==> config.mk <==
export PLATFORM = asap7
export DESIGN_NAME = mdio_master
export DESIGN_NICKNAME = d
export VERILOG_FILES = /design/src/rtl/mdio_master.sv
export SDC_FILE = /design/constraint.sdc
export NUM_CORES = 1
export LEC_CHECK = 0
export BUFFER_PORTS_ARGS = -buffer_cell BUFx2_ASAP7_75t_R
export CAP_MARGIN = 20
export CORE_ASPECT_RATIO = 1.25
export CORE_MARGIN = 3
export CORE_UTILIZATION = 40
export CORNER = WC
export DETAILED_ROUTE_END_ITERATION = 12
export PLACE_DENSITY_LB_ADDON = 0.08
export SLEW_MARGIN = 0
export SYNTH_ARGS = -nofsm -noshare
export SYNTH_HDL_FRONTEND = slang
export SYNTH_SLANG_ARGS = --single-unit
==> constraint.sdc <==
# times in ps, capacitances in fF
create_clock -name mdc -period 530 [get_ports mdc]
set_clock_uncertainty 10 [all_clocks]
set_input_delay 26.5 -clock mdc [delete_from_list [all_inputs] [get_ports mdc]]
set_output_delay 26.5 -clock mdc [all_outputs]
set_load 1 [all_outputs]
==> src/rtl/mdio_master.sv <==
// mdio_master: Clause-22 MDIO master that serialises one read or write frame per request
// and returns read data with an acknowledge-error flag.
module mdio_master #(
    parameter int PRE_LEN = 32,
    parameter int GAP     = 2
) (
    input  logic        mdc,
    input  logic        rst_n,
    input  logic [4:0]  phy_add,
    input  logic [4:0]  reg_add,
    input  logic [15:0] wr_data,
    input  logic        wren,
    input  logic        rden,
    input  logic        mdio_i,
    output logic        mdio_o,
    output logic        mdio_oe,
    output logic        busy,
    output logic        done,
    output logic [15:0] rd_data,
    output logic        rd_valid,
    output logic        rd_err
);
    localparam int MX = (PRE_LEN > GAP) ? ((PRE_LEN > 16) ? PRE_LEN : 16) : ((GAP > 16) ? GAP : 16);
    localparam int CW = $clog2(MX);

    typedef enum logic [2:0] {S_IDLE, S_PRE, S_STOP, S_ADDR, S_TA, S_DATA, S_GAP} state_t;

    state_t        state, state_n;
    logic [CW-1:0] cnt, cnt_n;
    logic [31:0]   frame;
    logic [15:0]   sh;
    logic          is_rd, err, last, accept, drive;

    assign last   = cnt == '0;
    // the last GAP edge doubles as an accept edge so held requests repeat every N+GAP cycles
    assign accept = (state == S_IDLE || (state == S_GAP && last)) && (wren || rden);

    always_comb begin
        state_n = state;
        cnt_n   = cnt - CW'(1);
        if (accept) begin
            state_n = S_PRE;
            cnt_n   = CW'(PRE_LEN - 1);
        end else if (state == S_IDLE) begin
            cnt_n = cnt;
        end else if (last) begin
            unique case (state)
                S_PRE:   begin state_n = S_STOP; cnt_n = CW'(3);       end
                S_STOP:  begin state_n = S_ADDR; cnt_n = CW'(9);       end
                S_ADDR:  begin state_n = S_TA;   cnt_n = CW'(1);       end
                S_TA:    begin state_n = S_DATA; cnt_n = CW'(15);      end
                S_DATA:  begin state_n = S_GAP;  cnt_n = CW'(GAP - 1); end
                default: begin state_n = S_IDLE; cnt_n = '0;           end
            endcase
        end
    end

    always_ff @(posedge mdc) begin
        if (!rst_n) begin
            state   <= S_IDLE;
            cnt     <= '0;
            frame   <= '0;
            sh      <= '0;
            is_rd   <= 1'b0;
            err     <= 1'b0;
            rd_data <= '0;
            rd_err  <= 1'b0;
        end else begin
            state <= state_n;
            cnt   <= cnt_n;
            if (accept) begin
                frame <= {2'b01, wren ? 2'b01 : 2'b10, phy_add, reg_add, 2'b10, wr_data};
                is_rd <= !wren;
                err   <= 1'b0;
            end else if (state inside {S_STOP, S_ADDR, S_TA, S_DATA}) begin
                frame <= {frame[30:0], 1'b0};
            end
            if (state == S_TA && last)
                err <= mdio_i;
            if (state == S_DATA)
                sh <= {sh[14:0], mdio_i};
            if (state == S_DATA && last && is_rd) begin
                rd_data <= {sh[14:0], mdio_i};
                rd_err  <= err;
            end
        end
    end

    assign drive    = (state inside {S_PRE, S_STOP, S_ADDR}) || (!is_rd && (state inside {S_TA, S_DATA}));
    assign mdio_oe  = drive;
    assign mdio_o   = !drive || state == S_PRE || frame[31];
    assign busy     = state != S_IDLE;
    assign done     = state == S_GAP && cnt == CW'(GAP - 1);
    assign rd_valid = done && is_rd;
endmodule

[Yosys cells after proc, flatten, opt, wreduce, memory -nomap -nowiden]
Index checks and enable logic that the tools add are counted.
Cells by class
  add/sub/neg operators: 1
  equal/unequal tests: 8
  multiplexer cells: 13
  bitwise gates (word level): 2
  reduce and logical (&&, ||, !) cells: 29
Operator list (count)
  2-to-1 mux 31 bit: 2
  one-hot mux 4 bit (4 select lines): 1
  2-to-1 mux 5 bit: 3
  one-hot mux 3 bit (5 select lines): 1
  == test 3 bit (second input constant): 3
  logical AND 1 bit: 8
  nonzero test 2 bit: 4
  == test 3 x 2 -> 1 bit (second input constant): 2
  nonzero test 3 bit: 2
  == test 5 x 1 -> 1 bit (second input constant): 1
  logical NOT 5 bit: 1
  logical OR 1 bit: 5
  2-to-1 mux 1 bit: 5
  subtractor 5 x 1 -> 5 bit (second input constant): 1
  AND reduction 2 bit: 2
  nonzero test 4 bit: 1
  OR reduction 2 bit: 2
  == test 3 x 1 -> 1 bit (second input constant): 1
  logical NOT 1 bit: 3
  logical NOT 3 bit: 1
  2-to-1 mux 2 bit: 1
  inequality test 2 bit (second input constant): 1
  inverter 1 bit: 2
Word-level totals
  flip-flop bits (word level): 74
  input port bits: 31
  output and inout bits: 22
  logic and storage cells: 63

[Longest topological paths before layout]
Gate-level depths: netlist of the first run.
  word-level depth: 7
  gate-level depth with buffers: 9
  gate-level depth less buffers: 6

[Least setup slack after synthesis of the first run]
OpenSTA, ideal clock, no wires.
  path kind: flip-flop to flip-flop
  start point: reg state[2]
  end point: reg rd_data[3]
  library setup time: 27.0 ps
  arrival time: 392.4 ps
  required time: 493.0 ps
  path slack: 100.6 ps
  stages on the path, launching flop included: 9
  buffers on the path: 4
  period minus slack after synthesis: 429.4 ps
  path through: DFFHQNx1 -> INVx1 -> AND3x1 -> BUFx3 -> AND3x1 -> BUFx6f -> BUFx2 -> OA211x2 -> BUFx4f
Between the ends
  longest elaborated chain between the ends: 3
RTL lines
  start: declaration: RTL line 28  | state_t state, state_n;
  start signal: assignment: RTL line 69  | state <= state_n;
  == test 3 bit: RTL line 82  | if (state == S_DATA && last && is_rd) begin
  logical AND 1 bit (2 in a row): RTL line 82
  end signal: assignment: RTL line 83  | rd_data <= {sh[14:0], mdio_i};
  end: declaration: RTL line 19  | output logic [15:0] rd_data,
Every way passes these cells.
A chain may end at the register's enable or synchronous reset.

[Worst setup path in the final report of the first run]
  start point: reg state[2]
  end point: out mdio_o
Between the ends
  longest elaborated chain between the ends: 7
  elaborated cells on any way between the ends: 12
  those cells by class: eq/ne (5); reduce/logical (7)
RTL lines
  == test 3 bit: RTL line 89  | assign drive = (state inside {S_PRE, S_STOP, S_ADDR}) || (!is_rd && (state inside {S_TA, S_DATA}));
  nonzero test 2 bit: RTL line 89
  logical AND 1 bit: RTL line 89
  logical OR 1 bit: RTL line 89
  logical NOT 1 bit: RTL line 91  | assign mdio_o = !drive || state == S_PRE || frame[31];
  logical OR 1 bit (*) (2 in a row): RTL line 91
  end: declaration: RTL line 15  | output logic mdio_o,
Every way passes the cells marked *; elsewhere a longest branch is shown, timed or not.

==> flow_summary.toml, run 1 <==
[outcome]
outcome = "completed"

[logic_synthesis]
synthSimpleGateAreaFrac = 0.1601
synth-compound-area-share = 0.2644
yosysUniqueCellTypes = 31
synth_largest_area_cell = "DFFHQNx1"
synth_area_leaders = "DFFHQNx1 40%, OA211x2 7.9%, NAND2x1 6.9%"
synth.avg_cell_area_um2 = 0.1260
postSynthCellCount = 433
ys.flop_type = "DFFHQNx1"
syn-cell-area_um2 = 54.54
syn-num-nets = 464
yosysTopAreaCellShare = 0.3956
synth-seq-cells = 74
synth.most_common_cell = "DFFHQNx1"
yosysSeqAreaShare = 0.3956
synthArstFlopShare = 0
synthAdderAreaFrac = 0
synth_common_cells = "74 x DFFHQNx1, 63 x INVx1, 46 x BUFx2"
synthXorXnorAreaFrac = 0.01203
ys.warnings.count = 1
synth_comb_area_leader = "compound AO/OA/AOI/OAI gates"

[cells_and_area]
multi_input_area_um2 = 23.81
fin_nets = 488
drive_gt1_frac = 0.3839
regArea_um2 = 21.58
n_fill_cell = 710
area_growth_pct = 7.752
diodes = 0
final_util = 0.4467

[sta]
finalHoldViolCount = 0
maxSlewViolCount = 0
max_clock_freq_ghz = 2.140
finalSetupViolCount = 0
finalSetupTns_ps = 0
worst_pin_slew_ps = 253.0
timing.hold.ws_ps = 6.663
min_period_over_period = 0.8818
slew_headroom = 0.2094
fin_crit_ps = 467.4
rsz0062_at_grt = "false"

[clocking]
htree_levels = 3
cts.sinks = 74
cts_tree = "done"
clk_latency_ps = 91
path_clk_slew_ps = 36
root_buffer = "BUFx4"
cts_buffers = 9
clockBufferDepth = 2
cts_resized = 0

[critical_path]
critPathLaunchType = "flip-flop"
crit_path_max_fanout = 12
end_kind = "primary output"
path_class = "flip-flop to primary output"
crit_arrival_ps = 431
required_ps = 494

[floorplan]
core_um2 = 131.6
start_util = 0.4146
die_w_um = 16.44
dieArea_um2 = 313.3
row_count = 47
die_h_um = 19.06
io_pins = 53

[detailed_routing]
routedWlPerCell_um = 1.968
routed_wirelength_um = 1092
viasPerCell = 6.523
drc_errors = 0
via_count = 3620
wirelength_m2_um = 433
m4_length_um = 100
firstDrtPassIters = 4
drtIter0Drc = 118
ant_nets = 0
wl_m3_um = 501

[power]
p_int_uw = 250.3
power_density_nw_per_um2 = 6000
p_switching_uw = 101.7
p_leak_nw = 711.9
p_comb_frac = 0.273
clockPowerShare = 0.262
ir_worst_vdd_uv = 1980
pwr-share-seq = 0.465
sw_frac_of_total = 0.2883

[global_routing]
grt_pass1_vias = 3409
grt_max_degree = 75
grt_pass1_wl_um = 1708
grt.overflow.total = 0
grt_usage = 0.04173

[job]
drv_cap = 0

[placed_design]
dp_hpwl_um = 760.2
port_buffers = 52
gp_congestion = 0.5168

[hold_path]
hp-class = "input pin to flip-flop"
[final cells by class]
cell class | count | share of cell area
tap | 94 | 0.04664
clock inverter | 2 | 0.003225
sequential | 74 | 0.3672
timing repair buffer | 81 | 0.1017
clock buffer | 13 | 0.02803
inverter | 64 | 0.04813
multi-input combinational | 227 | 0.4051
[power by group through the flow]
stage                     Clock (mW)  Sequential (mW)  Combinational (mW)
after floorplan                    0            0.166              0.0878
after global placement             0            0.169              0.0944
after detailed placement           0            0.169              0.0947
after CTS                     0.0950            0.164              0.0969
after global routing          0.0987            0.165               0.102
final                         0.0925            0.164              0.0962
[kinds of logic (layout without fill, tap and decap cells)]
logic type      count (synthesis)  after routing
buf+inv                       132            160
compound gates                129            129
simple gates                   94             94
flops                          74             74
xor+xnor                        4              4
[stage by stage]
stage	cells	area (µm²)	setup WS, ps	total power [mW]
after floorplan	433	54.54	100.6	0.2540
after global placement	520	55.48	84.36	0.2637
after detailed placement	520	55.48	78.84	0.2637
after CTS	555	58.77	58.72	0.3558
after global routing	555	58.77	44.58	0.3649
final	555	58.77	62.63	0.3526
[placed cells by master, fill, tap and decap left out, types with 3 or more instances in the layout]
cell type / n
AND2x2: 12
AND3x1: 17
AND4x1: 4
AO21x1: 20
AO22x1: 20
AO32x1: 27
BUFx10: 3
BUFx2: 78
BUFx4: 9
DFFHQNx1: 74
INVx1: 63
NAND2x1: 43
NOR2x1: 5
OA211x2: 37
OA21x2: 22
OR4x1: 3
[state kept, by name, summed over array words and instances, names as in the netlist]
signal   count
frame       32
rd_data     16
sh          15
cnt          5
state        3
err          1
is_rd        1
rd_err       1
[layer usage]
| metal | track usage | share of wire | vias to the layer above |
|---|---|---|---|
| M1 | - | - | 1500 |
| M2 | 0.08724 | 0.40 | 1930 |
| M3 | 0.07926 | 0.46 | 153 |
| M4 | 0.01894 | 0.092 | 37 |
| M5 | 0.01865 | 0.052 | 0 |
| M6 | 0 | 0 | 0 |
| M7 | 0 | 0 | - |
[worst paths after layout]
path | cells past startpoint | start | endpoint | slack (ps)
worst max-delay path | 5 | state[2] | mdio_o | 63
worst min-delay path | 3 | mdio_i | sh[0] | 7
worst max register to register | 5 | state[2] | frame[12] | 73
worst min register to register | 2 | frame[15] | frame[16] | 86
[what timing repair did]
action,in CTS,in global routing
hold buffers,20,0
setup buffers,0,0
hold endpoints to repair,22,0
[worst max-delay path: stages, from the launching register on]
cell and delay (ps):
DFFHQNx1 143, INVx1 56, AND2x2 51, AO21x1 35
NAND2x1 19, BUFx2 34
Note: power is estimated with default switching activity, not from simulation.
==> run 2, diff against run 1 <==
CELL_PAD_IN_SITES_DETAIL_PLACEMENT = 1   (was default)
CELL_PAD_IN_SITES_GLOBAL_PLACEMENT = 2   (was default)
CORE_UTILIZATION = 38   (was 40)
==> flow_summary.toml, run 2 (synthesis gave the netlist of run 1 again) <==
[outcome]
outcome = "completed"

[power]
p_comb_frac = 0.270
ir_worst_vdd_uv = 1904
p_int_uw = 249.3
p_switching_uw = 105.8
clockPowerShare = 0.269
power_density_nw_per_um2 = 6028
sw_frac_of_total = 0.2974
p_total_uw = 355.8
pwr-share-seq = 0.461
p_leak_nw = 715.9

[detailed_routing]
routedWlPerCell_um = 2.034
drc_errors = 0
routed_wirelength_um = 1137
firstDrtPassIters = 4
drtIter0Drc = 136
viasPerCell = 6.567
ant_nets = 0
via_count = 3671

[sta]
rsz0062_at_grt = "false"
min_period_over_period = 0.8915
worst_pin_slew_ps = 239.2
finalSetupTns_ps = 0
maxSlewViolCount = 0
fin_crit_ps = 472.5
finalHoldViolCount = 0
finalSetupViolCount = 0
max_clock_freq_ghz = 2.116
slew_headroom = 0.2524

[floorplan]
start_util = 0.3956
core_um2 = 137.9
die_h_um = 19.39
dieArea_um2 = 324.2
die_w_um = 16.72
row_count = 48
io_pins = 53

[global_routing]
grt.overflow.total = 0
grt_pass1_vias = 3528
grt_pass1_wl_um = 1773
grt_max_degree = 75
grt_usage = 0.04164

[cells_and_area]
final_common_cell = "BUFx2"
reg_top3 = "frame: 32 flops, rd_data: 16 flops, sh: 15 flops"
drive_gt1_frac = 0.3866
fin_nets = 489
final_cells = 559
diodes = 0
final_cell_mix = "79 x BUFx2, 74 x DFFHQNx1, 63 x INVx1, 43 x NAND2x1, 37 x OA211x2"
regMostFlops = "frame"
n_fill_cell = 918
largest_reg_flops = 32
area_growth_pct = 8.233

[clocking]
postCtsSetupBuffers = 0
path_clk_slew_ps = 39
root_buffer = "BUFx4"
htree_levels = 3
clk_latency_ps = 93
clockBufferDepth = 2
cts_buffers = 9
cts.sinks = 74
cts_tree = "done"

[placed_design]
port_buffers = 52
dp.cells = 520
dp_hpwl_um = 785.3
gp_congestion = 0.5202

[critical_path]
path_class = "flip-flop to primary output"
r2r_cells = 4
required_ps = 494
end_kind = "primary output"
crit_arrival_ps = 436
critPathLaunchType = "flip-flop"
crit_path_max_fanout = 11

[job]
drv_cap = 0

[hold_path]
hold_depth = 4
hp-class = "input pin to flip-flop"
run 2: changes by cell type in the layout (fill, tap and decap cells not counted):
cell	previous run	this run
BUFx10	3	0
BUFx2	78	79
BUFx24	0	1
BUFx5	1	2
INVx5	0	3
INVx6	1	0
run 2: critical path: stages, from the launching register on:
cell and delay, ps:
DFFHQNx1 141, INVx1 65, AND2x2 48, AO21x1 36, NAND2x1 19, BUFx2 34
run 2: metrics by stage:
stage / worst slack (ps) / util / instance area, µm² / hold WS (ps)
final: 57.51 / 0.4282 / 59.03 / 6.250
after global routing: 33.28 / 0.4282 / 59.03 / 0.6100
after CTS: 53.26 / 0.4271 / 58.89 / 1.232
after detailed placement: 77.91 / 0.4021 / 55.43 / 79.48
after global placement: 83.74 / 0.4021 / 55.43 / 79.45
after floorplan: 100.6 / - / 54.54 / 59.99
run 2: repair_timing:
action | CTS | global route
hold endpoints to repair | 22 | 2
hold buffers | 21 | 2
resized for setup | 0 | 0
run 2: final timing paths:
path / start / end / slack (ps)
max: state[1] / mdio_o / 58
min: reg_add[3] / frame[21] / 6
max reg2reg: state[2] / frame[1] / 72
min reg2reg: frame[24] / frame[24] / 87
run 2: power groups by stage:
stage	Sequential [mW]	Combinational, mW	Clock [mW]
floorplan	0.166	0.0878	0
global placement	0.170	0.0937	0
detailed placement	0.170	0.0940	0
CTS	0.164	0.0963	0.0975
global route	0.165	0.101	0.101
finish	0.164	0.0961	0.0956
run 2: cell type report:
class / instances / area (µm²) / share of cell area
clock inverters: 4 / 0.3791 / 0.006421
flip-flops and latches: 74 / 21.58 / 0.3655
repair buffers: 82 / 6.094 / 0.1032
well taps: 96 / 2.799 / 0.04742
inverters: 64 / 2.829 / 0.04791
clock buffers: 12 / 1.545 / 0.02618
multi-input cells: 227 / 23.81 / 0.4033
run 2: metal layers:
metal | track usage | vias up | wire [µm] | share of wire
M6 | 0 | 0 | 0 | 0
M1 | - | 1502 | - | -
M4 | 0.02291 | 38 | 110 | 0.097
M7 | 0 | - | 0 | 0
M5 | 0.01780 | 0 | 47 | 0.041
M2 | 0.08482 | 2017 | 464 | 0.41
M3 | 0.07835 | 114 | 515 | 0.45
==> run 3, diff against run 2 <==
--- a/config.mk
+++ b/config.mk
@@ -11,6 +11,6 @@
 export CELL_PAD_IN_SITES_GLOBAL_PLACEMENT = 2
 export CORE_ASPECT_RATIO = 1.25
-export CORE_MARGIN = 3
-export CORE_UTILIZATION = 38
+export CORE_MARGIN = 1.2
+export CORE_UTILIZATION = 34
 export CORNER = WC
 export DETAILED_ROUTE_END_ITERATION = 12
==> constraint.sdc (replaced) <==
# times in ps, capacitances in fF
create_clock -name mdc -period 430 [get_ports mdc]
set_clock_uncertainty 10 [all_clocks]
set_input_delay 0 -clock mdc [delete_from_list [all_inputs] [get_ports mdc]]
set_output_delay 0 -clock mdc [all_outputs]
set_load 1 [all_outputs]
==> flow_summary.toml, run 3 (synthesis gave the netlist of run 1 again) <==
[outcome]
outcome = "completed"

[hold_path]
hp-class = "input pin to flip-flop"

[sta]
finalHoldViolCount = 0
fin_crit_ps = 414.1
finalSetupTns_ps = 0
worst_pin_slew_ps = 196.9
min_period_over_period = 0.9630
maxSlewViolCount = 0
rsz0062_at_grt = "false"
slew_headroom = 0.3847
timing.hold.ws_ps = 5.351
max_clock_freq_ghz = 2.415
finalSetupViolCount = 0

[detailed_routing]
routedWlPerCell_um = 1.840
via_count = 3883
viasPerCell = 6.345
drc_errors = 0
firstDrtPassIters = 4
routed_wirelength_um = 1126
ant_nets = 0
drtIter0Drc = 64

[clocking]
htree_levels = 3
clockBufferDepth = 2
path_clk_slew_ps = 37
root_buffer = "BUFx4"
cts.sinks = 74
cts_buffers = 9
clk_latency_ps = 92
cts_tree = "done"

[global_routing]
grt_max_degree = 44
grt_usage = 0.06038
grt_pass1_vias = 3800
grt.overflow.total = 0
grt_pass1_wl_um = 1787

[critical_path]
crit_arrival_ps = 476
end_kind = "flip-flop"
crit_path_max_fanout = 18
path_class = "flip-flop to flip-flop"
required_ps = 492
critPathLaunchType = "flip-flop"

[power]
p_leak_nw = 780.9
sw_frac_of_total = 0.2847
p_total_uw = 462.3
ir_worst_vdd_uv = 3526
power_density_nw_per_um2 = 7336
p_int_uw = 329.9
p_switching_uw = 131.6
clockPowerShare = 0.274
p_comb_frac = 0.294
pwr-share-seq = 0.432

[cells_and_area]
final_util = 0.4055
reg_top3 = "frame: 32 flops, rd_data: 16 flops, sh: 15 flops"
drive_gt1_frac = 0.4490
fin_nets = 536
regMostFlops = "frame"
diodes = 0
n_fill_cell = 1023
area_growth_pct = 15.53
stdcell_area_um2 = 63.01
largest_reg_flops = 32
regArea_um2 = 21.61
final_common_cell = "BUFx2"
final_cell_mix = "123 x BUFx2, 72 x DFFHQNx1, 63 x INVx1, 43 x NAND2x1, 37 x OA211x2"
multi_input_area_um2 = 23.82

[placed_design]
place_area_um2 = 56.91
gp_congestion = 0.5617
port_buffers = 52
dp_hpwl_um = 757.1

[floorplan]
start_util = 0.3510
io_pins = 53
dieArea_um2 = 227.3
core_um2 = 155.4
die_w_um = 13.73
row_count = 51
die_h_um = 16.56

[job]
drv_cap = 0
-- run 3: path summary, 6_finish.rpt --
check	startpoint	endpoint	slack, ps	cells after the start
worst min register to register	frame[22]	frame[22]	87	2
worst max register to register	state[1]	frame[27]	16	6
worst max-delay path	state[1]	frame[27]	16	6
worst min-delay path	phy_add[1]	frame[24]	5	5
-- run 3: cell type report --
class,instances,share of cell area
Multi-Input combinational cell,227,0.3781
Sequential cell,74,0.3429
Timing Repair Buffer,129,0.1536
Tap cell,102,0.04720
Inverter,64,0.04489
Clock buffer,14,0.03100
Clock inverter,2,0.002314
-- run 3: power by group through the flow --
stage / clock (mW) / sequential (mW) / combinational, mW
floorplan: 0 / 0.205 / 0.108
global placement: 0 / 0.207 / 0.126
detailed placement: 0 / 0.207 / 0.126
CTS: 0.129 / 0.200 / 0.134
global route: 0.134 / 0.201 / 0.143
finish: 0.127 / 0.200 / 0.136
-- run 3: per-layer routing --
metal	up-vias	track usage	routed length, µm
M7	-	0	0
M5	0	0.02408	37
M3	119	0.1313	591
M4	38	0.01777	51
M1	1596	-	-
M6	0	0	0
M2	2130	0.1191	446
-- run 3: through the flow --
stage	setup WS, ps	std cells
floorplan	0.5733	433
global placement	20.06	542
global route	0.5398	612
CTS	2.264	608
detailed placement	19.62	542
finish	15.91	612
-- run 3: repair_timing --
action / 4_1_cts / 5_1_grt
cloned: 0 / 0
resized for setup: 2 / 2
setup buffers: 1 / 4
hold endpoints to repair: 31 / 0
endpoints found under the setup margin: 2 / 11
hold buffers: 49 / 0
-- run 3: worst max-delay path, stage by stage, from the launching register on --
cell and delay [ps]:
DFFHQNx2 124, BUFx3 45, XOR2x2 54, BUFx3 49, AO32x1 49, OA21x2 32, AO21x1 24
